### config.mk
export PLATFORM = asap7
export DESIGN_NAME = game_clock_ctrl
export DESIGN_NICKNAME = d
export VERILOG_FILES = /design/src/rtl/scoreboard_pkg.sv /design/src/rtl/sec_tick_gen.sv /design/src/rtl/game_clock_ctrl.sv
export SDC_FILE = /design/constraint.sdc
export NUM_CORES = 1
export LEC_CHECK = 0
export BUFFER_PORTS_ARGS = -buffer_cell BUFx2_ASAP7_75t_R
export CAP_MARGIN = 20
export CORE_MARGIN = 0.75
export CORE_UTILIZATION = 67
export CORNER = WC
export CTS_CLUSTER_DIAMETER = 50
export DETAILED_ROUTE_END_ITERATION = 6
export PLACE_DENSITY = 0.94
export RECOVER_POWER = 100
export SETUP_SLACK_MARGIN = 50.0
export SYNTH_ARGS = -nofsm -noshare
export SYNTH_HDL_FRONTEND = slang
export SYNTH_HIERARCHICAL = 1
export SYNTH_MINIMUM_KEEP_SIZE = 0
export SYNTH_SLANG_ARGS = --single-unit
### constraint.sdc
# times in ps, capacitances in fF
create_clock -name clk -period 1048 [get_ports clk]
set_input_delay 52.4 -clock clk [delete_from_list [all_inputs] [get_ports clk]]
set_output_delay 52.4 -clock clk [all_outputs]
set_load 2 [all_outputs]
### src/rtl/scoreboard_pkg.sv
// Shared types and helpers for the scoreboard game/shot clock logic.
package scoreboard_pkg;

    // FSM state codes; these values are visible on the state port
    typedef enum logic [2:0] {
        ST_IDLE  = 3'd0,
        ST_RUN   = 3'd1,
        ST_PAUSE = 3'd2,
        ST_BREAK = 3'd3,
        ST_FINAL = 3'd4
    } gc_state_t;

    // Width of every seconds counter (covers 0..99)
    localparam int SEC_W = 7;

    // Digit code that the 7-segment driver renders as an unlit digit
    localparam logic [3:0] BLANK = 4'hF;

    // Split 0..99 into {tens, units} BCD digits
    function automatic logic [7:0] bin2bcd(input logic [SEC_W-1:0] sec);
        return {4'(sec / SEC_W'(10)), 4'(sec % SEC_W'(10))};
    endfunction

endpackage

### src/rtl/sec_tick_gen.sv
// Seconds prescaler: one-cycle tick every TICK_DIV enabled clocks.
// The count holds while en is low and clears on clr.
module sec_tick_gen #(
    parameter int unsigned TICK_DIV = 12048193
) (
    input  logic clk,
    input  logic rstn,
    input  logic en,
    input  logic clr,
    output logic tick
);

    localparam int unsigned CNT_W = (TICK_DIV > 1) ? $clog2(TICK_DIV) : 1;
    localparam logic [CNT_W-1:0] CNT_MAX = CNT_W'(TICK_DIV - 1);

    logic [CNT_W-1:0] cnt;

    // Tick marks the cycle whose closing edge wraps the count back to zero
    assign tick = en && (cnt == CNT_MAX);

    // Prescaler count: clear, hold, or advance with wrap
    always_ff @(posedge clk or negedge rstn) begin
        if (!rstn) begin
            cnt <= '0;
        end else if (clr) begin
            cnt <= '0;
        end else if (en) begin
            if (cnt == CNT_MAX) begin
                cnt <= '0;
            end else begin
                cnt <= cnt + CNT_W'(1);
            end
        end
    end

endmodule

### src/rtl/game_clock_ctrl.sv
// Game clock and shot clock controller: periods, breaks, shot clock,
// buzzer pulses and registered BCD digits for the display drivers.
module game_clock_ctrl
    import scoreboard_pkg::*;
#(
    parameter int unsigned TICK_DIV = 12048193,
    parameter int unsigned Q_LEN    = 60,
    parameter int unsigned REST_LEN = 10,
    parameter int unsigned NUM_Q    = 4,
    parameter int unsigned SHOT_LEN = 24
) (
    input  logic             clk,
    input  logic             rstn,
    input  logic             start,
    input  logic             pause_tg,
    input  logic             shot_rst,
    output logic [2:0]       state,
    output logic [2:0]       quarter,
    output logic [NUM_Q-1:0] period_led,
    output logic [3:0]       game_tens,
    output logic [3:0]       game_units,
    output logic [3:0]       shot_tens,
    output logic [3:0]       shot_units,
    output logic             game_buzz,
    output logic             shot_buzz
);

    localparam logic [SEC_W-1:0] Q_SEC    = SEC_W'(Q_LEN);
    localparam logic [SEC_W-1:0] REST_SEC = SEC_W'(REST_LEN);
    localparam logic [SEC_W-1:0] SHOT_SEC = SEC_W'(SHOT_LEN);
    localparam logic [SEC_W-1:0] ONE_SEC  = SEC_W'(1);
    localparam logic [7:0]       GAME_RST_BCD = bin2bcd(Q_SEC);
    localparam logic [7:0]       SHOT_RST_BCD = bin2bcd(SHOT_SEC);

    gc_state_t        st, st_nxt;
    logic [SEC_W-1:0] game_sec, game_nxt;
    logic [SEC_W-1:0] shot_sec, shot_nxt;
    logic [SEC_W-1:0] rest_sec, rest_nxt;
    logic [2:0]       qtr, qtr_nxt;
    logic [NUM_Q-1:0] led, led_nxt;
    logic             game_buzz_nxt, shot_buzz_nxt;
    logic             game_end, shot_end;

    logic             tick, tick_en, tick_clr;

    logic [SEC_W-1:0] game_disp;
    logic [7:0]       game_bcd, shot_bcd;
    logic             shot_blank;

    assign tick_en  = (st == ST_RUN) || (st == ST_BREAK);
    assign tick_clr = (st == ST_IDLE) || (st == ST_FINAL);

    sec_tick_gen #(
        .TICK_DIV (TICK_DIV)
    ) u_tick (
        .clk  (clk),
        .rstn (rstn),
        .en   (tick_en),
        .clr  (tick_clr),
        .tick (tick)
    );

    // Next-state, count updates and buzzer requests
    always_comb begin
        st_nxt        = st;
        game_nxt      = game_sec;
        shot_nxt      = shot_sec;
        rest_nxt      = rest_sec;
        qtr_nxt       = qtr;
        led_nxt       = led;
        game_buzz_nxt = 1'b0;
        shot_buzz_nxt = 1'b0;
        game_end      = 1'b0;
        shot_end      = 1'b0;

        case (st)
            ST_IDLE: begin
                if (start) begin
                    st_nxt = ST_RUN;
                end
            end

            ST_RUN: begin
                if (tick) begin
                    if (game_sec != '0) begin
                        game_nxt = game_sec - ONE_SEC;
                    end
                    if (shot_sec != '0) begin
                        shot_nxt = shot_sec - ONE_SEC;
                    end
                    game_end = (game_sec == ONE_SEC);
                    // A simultaneous shot_rst reload cancels the violation
                    shot_end = (shot_sec == ONE_SEC) && !shot_rst;
                end

                shot_buzz_nxt = shot_end;

                if (game_end) begin
                    game_buzz_nxt = 1'b1;
                    for (int unsigned i = 0; i < NUM_Q; i++) begin
                        if (qtr == 3'(i)) begin
                            led_nxt[i] = 1'b1;
                        end
                    end
                    st_nxt = (qtr < 3'(NUM_Q - 1)) ? ST_BREAK : ST_FINAL;
                end else if (shot_end || pause_tg) begin
                    st_nxt = ST_PAUSE;
                end
            end

            ST_PAUSE: begin
                if (pause_tg) begin
                    st_nxt = ST_RUN;
                end
            end

            ST_BREAK: begin
                if (tick) begin
                    if (rest_sec <= ONE_SEC) begin
                        qtr_nxt  = qtr + 3'd1;
                        game_nxt = Q_SEC;
                        shot_nxt = SHOT_SEC;
                        rest_nxt = REST_SEC;
                        st_nxt   = ST_PAUSE;
                    end else begin
                        rest_nxt = rest_sec - ONE_SEC;
                    end
                end
            end

            ST_FINAL: begin
                st_nxt = ST_FINAL;
            end

            default: begin
                st_nxt = ST_IDLE;
            end
        endcase

        // Possession change overrides any shot count update this cycle
        if (shot_rst && (st != ST_FINAL)) begin
            shot_nxt = SHOT_SEC;
        end
    end

    // State, count and buzzer registers
    always_ff @(posedge clk or negedge rstn) begin
        if (!rstn) begin
            st        <= ST_IDLE;
            game_sec  <= Q_SEC;
            shot_sec  <= SHOT_SEC;
            rest_sec  <= REST_SEC;
            qtr       <= '0;
            led       <= '0;
            game_buzz <= 1'b0;
            shot_buzz <= 1'b0;
        end else begin
            st        <= st_nxt;
            game_sec  <= game_nxt;
            shot_sec  <= shot_nxt;
            rest_sec  <= rest_nxt;
            qtr       <= qtr_nxt;
            led       <= led_nxt;
            game_buzz <= game_buzz_nxt;
            shot_buzz <= shot_buzz_nxt;
        end
    end

    // Display source selection and shot-clock blanking
    always_comb begin
        game_disp  = (st == ST_BREAK) ? rest_sec : game_sec;
        game_bcd   = bin2bcd(game_disp);
        shot_bcd   = bin2bcd(shot_sec);
        shot_blank = (st == ST_BREAK) || (st == ST_FINAL) || (game_sec < shot_sec);
    end

    // Registered BCD digits for the 7-segment drivers
    always_ff @(posedge clk or negedge rstn) begin
        if (!rstn) begin
            game_tens  <= GAME_RST_BCD[7:4];
            game_units <= GAME_RST_BCD[3:0];
            shot_tens  <= SHOT_RST_BCD[7:4];
            shot_units <= SHOT_RST_BCD[3:0];
        end else begin
            game_tens  <= game_bcd[7:4];
            game_units <= game_bcd[3:0];
            shot_tens  <= shot_blank ? BLANK : shot_bcd[7:4];
            shot_units <= shot_blank ? BLANK : shot_bcd[3:0];
        end
    end

    assign state      = st;
    assign quarter    = qtr;
    assign period_led = led;

endmodule

# Yosys cells after proc, flatten, opt, wreduce, memory -nomap -nowiden
# Cells that the tools add are included.
# totals
ff_bits,73
word_cells,108
# op_classes
add_sub_neg,5
n_div,4
order_cmp,3
n_eq_ne,22
n_mux,33
n_reduce_logical,25
# ops
op,count
7-bit 2-to-1 mux,11
24-bit 2-to-1 mux,3
7-bit case mux with 2 select lines,2
"24-bit by 1-bit adder with 24-bit output, second input constant",1
"24-bit == test, second input constant",1
3-bit 2-to-1 mux,7
"7-bit by 1-bit subtractor with 7-bit output, second input constant",3
3-bit case mux with 5 select lines,1
3-bit AND reduction,5
5-bit AND reduction,3
"7-bit by 4-bit divider with 7-bit output, second input constant",2
"7-bit by 1-bit == test with 1-bit output, second input constant",2
"7-bit by 4-bit modulo with 7-bit output, second input constant",2
7-bit nonzero test,2
"3-bit by 2-bit == test with 1-bit output, second input constant",4
"3-bit by 1-bit != test with 1-bit output, second input constant",3
4-bit 2-to-1 mux,2
"2-bit != test, second input constant",4
"7-bit by 1-bit less-or-equal comparator with 1-bit output, second input constant",1
7-bit less-than comparator,1
1-bit 2-to-1 mux,7
"3-bit by 1-bit == test with 1-bit output, second input constant",2
3-bit zero test,2
"3-bit by 2-bit != test with 1-bit output, second input constant",2
11 further kinds,19

# Longest topological paths before layout
# Gate-level depths: netlist of run 1.
# depth
ltp_word,9
ltp_mapped,13
ltp_nobuf,11

# By module
# The synthesis of run 1 kept the hierarchy.
# modules_own_cells
module,n_inst,cells_each,area_per_inst_um2,seq_area_each_um2
game_clock_ctrl,1,441,57.649,18.575
sec_tick_gen,1,160,23.372,9.098

# Worst setup path after synthesis of run 1
# OpenSTA, ideal clock, no wires.
# synth_path
kind,register -> register
startpoint,"reg st[2], in the netlist state[2]"
endpoint,reg rest_sec[5]
setup_time_ps,34.1
arrival_ps,611.3
required_ps,1013.9
setup_slack_ps,402.7
path_stages_with_launch,13
n_path_buf,3
synth_period_minus_slack_ps,645.3
path_cell_list,DFFASRHQNx1 BUFx12f BUFx2 AND2x4 NAND2x1 OR5x1 NOR3x1 AND4x1 BUFx3 AND4x1 AND3x2 XNOR2x1 AND2x2
# synth_via
elab_chain_len,4
word_cells_on_any_way,5
classes_between,eq/ne (2); reduce/logical (3)
# synth_rtl
item,line,source
start: declaration,game_clock_ctrl.sv:35,"gc_state_t st, st_nxt;"
start signal: assignment,game_clock_ctrl.sv:158,st <= st_nxt;
3-bit by 1-bit == test with 1-bit output or 3-bit by 2-bit == test with 1-bit output (tied branches),game_clock_ctrl.sv:50,assign tick_en = (st == ST_RUN) || (st == ST_BREAK);
1-bit logical OR (*),game_clock_ctrl.sv:50,
net tick_en,game_clock_ctrl.sv:44,"logic tick, tick_en, tick_clr;"
1-bit logical AND (*),sec_tick_gen.sv:19,assign tick = en && (cnt == CNT_MAX);
net tick,game_clock_ctrl.sv:44,
2-bit AND reduction (no source line) (*),-,
end signal: assignment,game_clock_ctrl.sv:161,rest_sec <= rest_nxt;
end: declaration,game_clock_ctrl.sv:38,"logic [SEC_W-1:0] rest_sec, rest_nxt;"
# Mark *: on every way through the listed nets, which the timed path passes. The rest lies on a longest branch.
# A chain may end at the register's enable or synchronous reset.

# Worst setup path in the final report of run 1
# layout_path
startpoint,"reg st[0], in the netlist state[0]"
endpoint,reg shot_sec[3]
# layout_via
elab_chain_len,5
word_cells_on_any_way,14
classes_between,eq/ne (7); mux (2); reduce/logical (5)
# layout_rtl
item,line,source
3-bit by 1-bit == test with 1-bit output or 3-bit by 2-bit == test with 1-bit output (tied branches),game_clock_ctrl.sv:50,
1-bit logical OR (*),game_clock_ctrl.sv:50,
net tick_en,game_clock_ctrl.sv:44,
1-bit logical AND (*),sec_tick_gen.sv:19,
net tick,game_clock_ctrl.sv:44,
3-bit by 2-bit != test with 1-bit output (no source line),-,
5-bit AND reduction (no source line) (*),-,
end signal: assignment,game_clock_ctrl.sv:160,shot_sec <= shot_nxt;
end: declaration,game_clock_ctrl.sv:37,"logic [SEC_W-1:0] shot_sec, shot_nxt;"
# Marked as above.

==> results of run 1 <==
repair_timing:
item,4_1_cts,5_1_grt
gates resized for setup,0,0
hold buffers,1,0
endpoints found under the hold margin,41,0
metal layers:
| layer | up-vias | share of wire, % | GRT usage (%) |
|---|---|---|---|
| M7 | - | 0 | 0 |
| M3 | 564 | 54 | 26.39 |
| M5 | 0 | 2.2 | 3.117 |
| M2 | 3328 | 30 | 28.43 |
| M1 | 2208 | - | - |
| M4 | 47 | 13 | 1.965 |
| M6 | 0 | 0 | 0 |
synth_stat cells (3+ instances only):
master | number | area share (%)
OA21x2 | 17 | 2.1
NAND3x1 | 3 | 0.59
OR2x2 | 13 | 1.4
OR4x1 | 14 | 1.8
AO221x1 | 7 | 1.3
OAI21x1 | 18 | 2.6
AND3x1 | 42 | 4.5
AO32x1 | 5 | 0.72
XNOR2x2 | 11 | 2.2
OA31x2 | 5 | 1.3
BUFx6f | 8 | 1.4
NOR2x1 | 10 | 1.1
AND3x2 | 6 | 0.76
OA211x2 | 11 | 1.6
AND5x1 | 5 | 0.72
DFFASRHQNx1 | 73 | 34
AND4x1 | 17 | 2.1
BUFx3 | 15 | 1.6
AOI22x1 | 5 | 0.90
OR5x1 | 16 | 2.3
AO31x2 | 12 | 3.5
AO22x1 | 3 | 0.49
NAND2x1 | 44 | 4.8
AOI21x1 | 15 | 2.2
BUFx2 | 24 | 2.2
OA22x2 | 6 | 1.1
OR3x1 | 30 | 3.2
AND2x2 | 21 | 2.3
AO21x1 | 36 | 3.9
AOI211x1 | 3 | 0.65
NOR3x1 | 8 | 1.6
INVx1 | 66 | 3.6
AOI221x1 | 3 | 0.76
cells by family (layout without fill, tap and decap cells):
logic type,count (synthesis),after routing
and+or+nand+nor,235,235
AOI/OAI and AO/OA,154,154
buffers and inverters,121,121
DFF,73,73
xor gates and xnor gates,14,14
adders and majority gates,2,2
other,2,73
registers in the layout, indices dropped and copies added, names as in the netlist:
name	count
game_units	4
shot_units	4
game_tens	4
shot_tens	4
shot_buzz	1
shot_sec	7
game_sec	7
game_buzz	1
u_tick/cnt	24
period_led	4
state	3
quarter	3
rest_sec	7
worst max-delay path, delay by kind of cell, from the launching register on:
kind            cells  cell delay [ps]
buf+inv             2              164
simple gates        7              415
compound gates      2               67
flops               1              170
power by group through the flow:
stage | sequential, µW | combinational [µW] | clock (µW)
floorplan | 59.1 | 123 | 0
global placement | 64.7 | 121 | 0
detailed placement | 65.0 | 124 | 0
CTS | 63.5 | 125 | 43.4
global route | 63.9 | 131 | 45.7
finish | 63.2 | 126 | 43.7
area by class of cell:
class / instances / area, µm² / area share [%]
clock inverters: 7 / 1.181 / 1.374
multi-input cells: 405 / 45.05 / 52.40
clock buffers: 9 / 0.9185 / 1.068
inverters: 70 / 3.076 / 3.578
repair buffers: 35 / 2.552 / 2.968
tie cells: 73 / 3.193 / 3.714
well taps: 80 / 2.333 / 2.713
flip-flops and latches: 73 / 27.67 / 32.19
worst max-delay path by stage:
stage | slack [ps] | startpoint | to | cells after the start
final | 188 | state[0] | shot_sec[3] | 11
after floorplan | 403 | state[2] | rest_sec[5] | 12
after global routing | 159 | state[0] | shot_sec[3] | 11
after CTS | 294 | state[0] | rest_sec[5] | 10
after global placement | 314 | state[0] | rest_sec[5] | 10
after detailed placement | 303 | state[0] | rest_sec[5] | 10
layout by cell type, fill, tap and decap left out, types with 7 or more instances in the layout:
cell | Yosys | layout
AO21x1 | 36 | 36
DFFASRHQNx1 | 73 | 73
OR2x2 | 13 | 13
AO31x2 | 12 | 12
AND2x2 | 21 | 22
NOR3x1 | 8 | 8
AND4x1 | 17 | 18
XNOR2x2 | 11 | 11
OR4x1 | 14 | 14
TIEHIx1 | 2 | 73
AND3x1 | 42 | 43
BUFx2 | 24 | 35
AO221x1 | 7 | 7
NOR2x1 | 10 | 10
OA211x2 | 11 | 11
BUFx4 | 1 | 9
OR3x1 | 30 | 30
AOI21x1 | 15 | 15
NAND2x1 | 44 | 45
OA21x2 | 17 | 17
OR5x1 | 16 | 16
INVx1 | 66 | 69
OAI21x1 | 18 | 18
through the flow:
stage	instance area [µm²]	utilization (%)	worst slack [ps]	total power (µW)
after floorplan	84.13	-	402.7	182.4
after global placement	84.13	71.06	314.2	186.0
after detailed placement	84.13	71.06	303.2	189.0
after CTS	86.30	72.89	294.3	231.6
after global routing	85.98	72.62	159.1	240.2
final	85.98	72.62	188.3	232.7
==> impl_metrics.tcl, run 1 <==
set metrics [dict create \
    status "finished, violations left" \
    violations "slew limit" \
    whs_endpoint "state[1]" \
    clockBufferDepth 2 \
    drv_cap 0 \
    finClkSkew_ps 7.388 \
    arrival_ps 920 \
    r2r_start "state[0]" \
    worst_slew_pin_slew_ps 349.7 \
    io_pins 33 \
    power.leakage_uw 0.8962 \
    htreeDepth 3 \
    drive_gt1_share_pct 24.85 \
    grtUsageTotal_pct 12.30 \
    cp_cell_sequence "INVx1, AND2x2, NAND2x1, OR5x1, NOR3x1, INVx1, OR3x1, OR3x1, NAND2x1, OAI21x1, AOI22x1" \
    synth.yosys.seq_area_share_pct 34.16 \
    rsz0062_at_grt "false" \
    grt_pass1_wl_um 2494 \
    wl_m4_um 203 \
    async_reset_ff_share_pct 100.0 \
    fin_cells 752 \
    initial_core_util_pct 68.44 \
    p_int_uw 126.1 \
    synth_comb_area_leader "simple AND/OR/NAND/NOR gates" \
    place_hpwl_um 1108 \
    pwr-share-clk_pct 18.8 \
    slowest_delay_ps 170 \
    drtAntennaViolNets 0 \
    antenna_cells 0 \
    setup_viol 0 \
    dr_total_vias 6147 \
    fp.dieH_um 12.50 \
    timing.hold.ws_ps 10.96 \
    final_net_count 672 \
    route.m3.wl_um 835 \
    power_switching_uw 105.7 \
    hold_viol 0 \
    reg2reg_setup_slack_ps 188 \
    clk_latency_ps 96 \
    min_period_over_period_pct 82.04 \
    synth_cell_types 55 \
    drt_iter0_drc 255 \
    dieArea_um2 156.2 \
    pwr-share-seq_pct 27.2 \
    worstSetupPathType "reg2reg" \
    cts_tree "built" \
    synth_seq_cells 73 \
    cts_setup_buffers 0 \
    ys.flop_type "DFFASRHQNx1" \
    grt_overflow 0 \
    cp-end-kind "register" \
    r2r-end "shot_sec[3]" \
    detail_route.vias_per_cell 8.174 \
    drc 0 \
    reg2reg_depth 11 \
    ys_warn_count 33 \
    place.gp.congestion 0.5705 \
    die_w_um 12.50 \
    first_pass_iters 6 \
    area_growth_syn_to_layout_pct 6.119 \
    tns_ps 0 \
    numClockSinks 73 \
    dp_cells 735 \
    synthXorXnorAreaFrac_pct 2.789 \
    grt_max_degree 48 \
    hold_class "in2reg" \
    slew_violations 48 \
    slowest_stage "DFFASRHQNx1" \
    clk_pin_slew_ps 43 \
    drt-total-wl_um 1543 \
    avgSynthCellArea_um2 0.1348 \
    hold_start "pause_tg" \
    nFillCells 563 \
    wire_per_inst_um 2.052 \
    startpoint_type "register" \
    p_sw_share_pct 45.43 \
    rows 40 \
    syn_inst 601 \
    grt_pass1_vias 5338 \
    hold-path-cell-count 3 \
    syn_area_um2 81.02 \
    clock.fmax_mhz 1163 \
    relSlewSlack_pct -9.295 \
    clock_tree.root_cell "BUFx4" \
    irDropWorstVdd_mv 1.981 \
    synth_fa_ha_area_share_pct 0.3239 \
    post-route-min-period_ps 859.7 \
    cts_buffers 9 \
    core_area_um2 118.4 \
    crit_path_max_fanout 17 \
    cp.required_ps 1108 \
    synth_compound_area_share_pct 24.55 \
    port_buffers 32 \
    combPwrFrac_pct 54.1 \
    power_density_nw_per_um2 2707 \
    drt-m2-wl_um 469 \
    synth_simple_gate_area_share_pct 28.13 \
]
(Power assumes the default switching activity.)
==> inputs of run 2 (changes only) <==
--- a/config.mk
+++ b/config.mk
@@ -5,14 +5,15 @@
 export SDC_FILE = /design/constraint.sdc
 export NUM_CORES = 1
 export LEC_CHECK = 0
+export ABC_AREA = 1
 export BUFFER_PORTS_ARGS = -buffer_cell BUFx2_ASAP7_75t_R
 export CAP_MARGIN = 20
 export CORE_MARGIN = 0.75
-export CORE_UTILIZATION = 67
+export CORE_UTILIZATION = 62
 export CORNER = WC
 export CTS_CLUSTER_DIAMETER = 50
 export DETAILED_ROUTE_END_ITERATION = 6
-export PLACE_DENSITY = 0.94
+export PLACE_DENSITY = 0.89
 export RECOVER_POWER = 100
 export SETUP_SLACK_MARGIN = 50.0
 export SYNTH_ARGS = -nofsm -noshare
==> constraint.sdc (replaced) <==
# times in ps, capacitances in fF
create_clock -name clk -period 869 [get_ports clk]
set_input_delay 43.45 -clock clk [delete_from_list [all_inputs] [get_ports clk]]
set_output_delay 43.45 -clock clk [all_outputs]
set_load 2 [all_outputs]
==> impl_metrics.tcl, run 2 <==
set metrics [dict create \
    status "finished, violations left" \
    violations "slew limit" \
    initial_core_util_pct 62.54 \
    largest_reg_flops 24 \
    multi_input_area_um2 42.47 \
    hold_class "in2reg" \
    drt_iter0_drc 119 \
    syn_area_um2 77.01 \
    grt_pass1_vias 4952 \
    final_common_cell "INVx1" \
    area_growth_syn_to_layout_pct 10.54 \
    clock.fmax_mhz 1255 \
    startpoint_type "register" \
    cts_buffers 9 \
    drt-m2-wl_um 455 \
    yosysTopAreaCell "DFFASRHQNx1" \
    relSlewSlack_pct -9.356 \
    ctsHoldBuffers 2 \
    cp-end-kind "register" \
    worst_slew_pin_slew_ps 349.9 \
    grt_overflow 0 \
    post-route-min-period_ps 797.0 \
    top_register "u_tick/cnt" \
    async_reset_ff_share_pct 100.0 \
    arrival_ps 862 \
    synth.yosys.seq_area_share_pct 35.93 \
    place.gp.congestion 0.5472 \
    power_density_nw_per_um2 2591 \
    detail_route.vias_per_cell 6.608 \
    cts_setup_buffers 0 \
    route.m3.wl_um 736 \
    ys_warn_count 33 \
    drc 0 \
    worstSetupPathType "reg2reg" \
    clk_latency_ps 93 \
    final_net_count 703 \
    slew_violations 51 \
    irDropWorstVdd_mv 2.012 \
    seqCellArea_um2 27.67 \
    drv_cap 0 \
    synth_top_area_share_pct 35.93 \
    die_w_um 12.65 \
    crit_path_max_fanout 16 \
    htreeDepth 3 \
    dieArea_um2 159.9 \
    wl_m4_um 106 \
    synth_cell_types 38 \
    post-synth-top-count-cell "INVx1" \
    hold_viol 0 \
    drt-total-wl_um 1332 \
    finClkSkew_ps 6.236 \
    io_pins 33 \
    cp.required_ps 934 \
    ys.flop_type "DFFASRHQNx1" \
    grt_pass1_wl_um 2262 \
    syn_inst 592 \
    clk_pin_slew_ps 34 \
    drive_gt1_share_pct 21.62 \
    rsz0062_at_grt "false" \
    power.leakage_uw 0.8996 \
    dr_total_vias 5187 \
    fp.dieH_um 12.65 \
    layout_common_cells "99 x INVx1, 73 x DFFASRHQNx1, 73 x TIEHIx1" \
    avgSynthCellArea_um2 0.1301 \
    timing.hold.ws_ps 18.88 \
    synth.area.top_cells "DFFASRHQNx1 36%, NOR2x1 7.6%, NAND2x1 5.9%" \
    first_pass_iters 4 \
    antenna_cells 0 \
    cts_resized 0 \
    tns_ps 0 \
    clock_tree.root_cell "BUFx4" \
    numClockSinks 73 \
    grtUsageTotal_pct 10.71 \
    synth_seq_cells 73 \
    place_hpwl_um 1068 \
    nFillCells 613 \
    wire_per_inst_um 1.697 \
    drtAntennaViolNets 0 \
    port_buffers 32 \
    grt_max_degree 51 \
    min_period_over_period_pct 91.72 \
    setup_viol 0 \
    cts_tree "built" \
    synth_commonest_cells "94 x INVx1, 73 x DFFASRHQNx1, 67 x NOR2x1" \
    rows 41 \
    clockBufferDepth 2 \
    core_area_um2 123.1 \
]
run 2: cell type report:
| class | count | share of cell area (%) |
|---|---|---|
| clock buffers | 15 | 1.987 |
| multi-input cells | 396 | 49.89 |
| well taps | 82 | 2.809 |
| tie cells | 73 | 3.751 |
| clock inverters | 1 | 0.1028 |
| inverters | 109 | 5.874 |
| flip-flops and latches | 73 | 32.51 |
| repair buffers | 36 | 3.083 |
run 2: cell families (layout without fill, tap and decap cells):
| kind of cell | Yosys count | count (layout) | synth area share [%] |
|---|---|---|---|
| other | 2 | 73 | 0.1136 |
| flip-flops | 73 | 73 | 35.93 |
| buffers and inverters | 121 | 161 | 8.425 |
| AO/OA/AOI/OAI | 118 | 118 | 16.77 |
| AND/OR/NAND/NOR | 267 | 267 | 36.46 |
| XOR/XNOR | 11 | 11 | 2.291 |
run 2: report_power, final:
part	switching (µW)	internal, µW	leakage, µW
registers	6.23	56.0	0.146
clock network	26.3	27.4	0.0299
logic	68.7	35.1	0.723
run 2: worst paths after layout:
kind                                  to  depth (start not counted)           from  slack (ps)
min in group asynchronous   game_tens[0]                          3           rstn          19
min reg2reg                period_led[0]                          1  period_led[0]          82
max reg2reg                game_units[2]                         15       state[0]          72
max                        game_units[2]                         15       state[0]          72
max in group asynchronous   shot_tens[1]                          3           rstn         642
min                             state[1]                          4       pause_tg          19
run 2: metrics by stage:
step	instance area (µm²)	util [%]	setup slack, ps	cells	power [µW]
finish	85.13	69.13	71.99	785	220.6
global route	85.13	69.13	39.03	785	229.8
CTS	85.61	69.52	113.9	785	224.3
detailed placement	83.69	67.96	119.2	767	171.3
global placement	83.69	67.96	147.7	767	168.8
floorplan	80.12	-	222.6	663	160.5
run 2: critical path, cell delays in order (launching register included):
cell	delay, ps
DFFASRHQNx1	143
INVx6	24
NAND2x1	69
NOR2x2	83
NAND2x1	40
OAI21x1	47
INVx1	51
NOR2x1	40
NAND2x1	28
OAI21x1	37
INVx4	24
OAI21x1	32
XOR2x2	55
OAI21x1	38
NAND3x1	32
NAND2x2	20
run 2: per-layer routing:
metal	GRT usage [%]	vias to the layer above	share of wire, %
M1	-	2031	-
M6	0	0	0
M5	3.657	0	2.6
M3	23.46	284	55
M4	1.984	41	8.0
M7	0	-	0
M2	23.09	2831	34
==> inputs of run 3 (changes only) <==
--- a/config.mk
+++ b/config.mk
@@ -5,7 +5,6 @@
 export SDC_FILE = /design/constraint.sdc
 export NUM_CORES = 1
 export LEC_CHECK = 0
-export ABC_AREA = 1
 export BUFFER_PORTS_ARGS = -buffer_cell BUFx2_ASAP7_75t_R
 export CAP_MARGIN = 20
 export CORE_MARGIN = 0.75
==> impl_metrics.tcl, run 3 (same netlist as run 1, synthesis figures left out) <==
set metrics [dict create \
    status "completed" \
    cp-end-kind "register" \
    hold_viol 0 \
    post-route-min-period_ps 749.2 \
    core_area_um2 129.2 \
    detail_route.vias_per_cell 7.908 \
    drtAntennaViolNets 0 \
    worstSetupPathType "reg2reg" \
    power_density_nw_per_um2 3200 \
    wl_m4_um 179 \
    cts_tree "built" \
    worst_slack_ps 119.8 \
    die_w_um 12.93 \
    layout_common_cells "73 x DFFASRHQNx1, 73 x TIEHIx1, 69 x INVx1" \
    grt_pass1_wl_um 2578 \
    cts_setup_buffers 0 \
    crit_path_max_fanout 16 \
    final_net_count 680 \
    drive_gt1_share_pct 25.74 \
    grt_overflow 0 \
    power.leakage_uw 0.9008 \
    area_growth_syn_to_layout_pct 6.262 \
    cts_buffers 9 \
    route.m3.wl_um 859 \
    drt-total-wl_um 1582 \
    cp.required_ps 928 \
    drt-m2-wl_um 509 \
    irDropWorstVdd_mv 0.9951 \
    worst_slew_pin_slew_ps 272.7 \
    dieArea_um2 167.2 \
    drc 0 \
    numClockSinks 73 \
    antenna_cells 0 \
    relSlewSlack_pct 14.78 \
    htreeDepth 3 \
    clk_pin_slew_ps 38 \
    slew_violations 0 \
    top_register "u_tick/cnt" \
    drv_cap 0 \
    port_buffers 32 \
    tns_ps 0 \
    startpoint_type "register" \
    place.gp.congestion 0.5600 \
    rsz0062_at_grt "false" \
    first_pass_iters 4 \
    min_period_over_period_pct 86.21 \
    clock.fmax_mhz 1335 \
    arrival_ps 808 \
    grtUsageTotal_pct 11.95 \
    drt_iter0_drc 200 \
    finClkSkew_ps 6.828 \
    largest_reg_flops 24 \
    fp.dieH_um 12.93 \
    pre_cts_ws_ps 212.1 \
    clk_latency_ps 96 \
    dr_total_vias 6042 \
    clock_tree.root_cell "BUFx4" \
    initial_core_util_pct 62.71 \
    grt_pass1_vias 5382 \
    place_hpwl_um 1118 \
    io_pins 33 \
    wire_per_inst_um 2.071 \
    setup_viol 0 \
    cts_resized 0 \
    grt_max_degree 38 \
    hold_class "in2reg" \
    clockBufferDepth 2 \
    rows 42 \
]
run 3: cell count changes in the layout (fill, tap and decap cells not counted), sizes merged, moves of 12 or more:
cell / before / now
NAND2: 67 / 45
AND3: 32 / 48
AND4: 4 / 18
OR3: 14 / 30
OR2: 1 / 13
OAI21: 36 / 18
OR4: 3 / 15
OR5: 0 / 17
NOR2: 82 / 11
XNOR2: 0 / 12
INV: 110 / 76
NAND3: 19 / 3
run 3: worst max-delay path, cell delays in order (launching register included):
cell and delay [ps]:
DFFASRHQNx1 99, INVx1 94, AND2x2 77, NAND2x1 18, OR5x1 83, NOR3x1 44
INVx1 33, OR3x1 53, OR3x1 63, NAND2x1 77, OAI21x1 39, AOI22x1 26
run 3: per-layer routing:
metal / vias up / GRT usage, % / part of all wire, %
M5: 0 / 2.958 / 2.1
M4: 48 / 2.661 / 11
M7: - / 0 / 0
M3: 476 / 25.88 / 54
M1: 2224 / - / -
M2: 3294 / 26.57 / 32
M6: 0 / 0 / 0
run 3: power by group:
group / internal [µW] / switching [µW]
registers: 64.3 / 10.0
logic: 69.2 / 83.1
clock network: 18.3 / 29.7
total: 152 / 123
run 3: path summary, 6_finish.rpt:
kind | start | end | slack, ps | depth (start not counted)
max reg2reg | state[0] | shot_sec[3] | 120 | 11
max | state[0] | shot_sec[3] | 120 | 11
min in group asynchronous | rstn | game_tens[2] | 31 | 5
min reg2reg | rest_sec[6] | rest_sec[6] | 96 | 1
min | pause_tg | state[1] | 23 | 4
max in group asynchronous | rstn | game_sec[4] | 601 | 6
run 3: cell type report:
| class | count | area [µm²] |
|---|---|---|
| clock buffer | 10 | 0.9914 |
| clock inverter | 6 | 0.5249 |
| fill | 648 | 43.11 |
| inverter | 70 | 3.076 |
| multi-input combinational | 405 | 45.05 |
| sequential | 73 | 27.67 |
| tap | 84 | 2.449 |
| tie | 73 | 3.193 |
| timing repair buffer | 43 | 3.135 |
run 3: through the flow:
stage	hold slack, ps	total power [µW]	std cells	cell area, µm²	util [%]
3_5_place_dp	80.40	228.1	741	84.40	65.32
5_1_grt	20.07	285.7	764	86.09	66.63
2_1_floorplan	0.6076	219.8	672	84.13	-
6_report	23.46	275.5	764	86.09	66.63
4_1_cts	17.82	275.7	764	86.43	66.89
3_3_place_gp	79.77	224.9	741	84.40	65.32
run 3: repair_timing:
item	CTS	global route
endpoints found under the hold margin	37	0
hold buffers	7	0
setup endpoints to repair	0	0
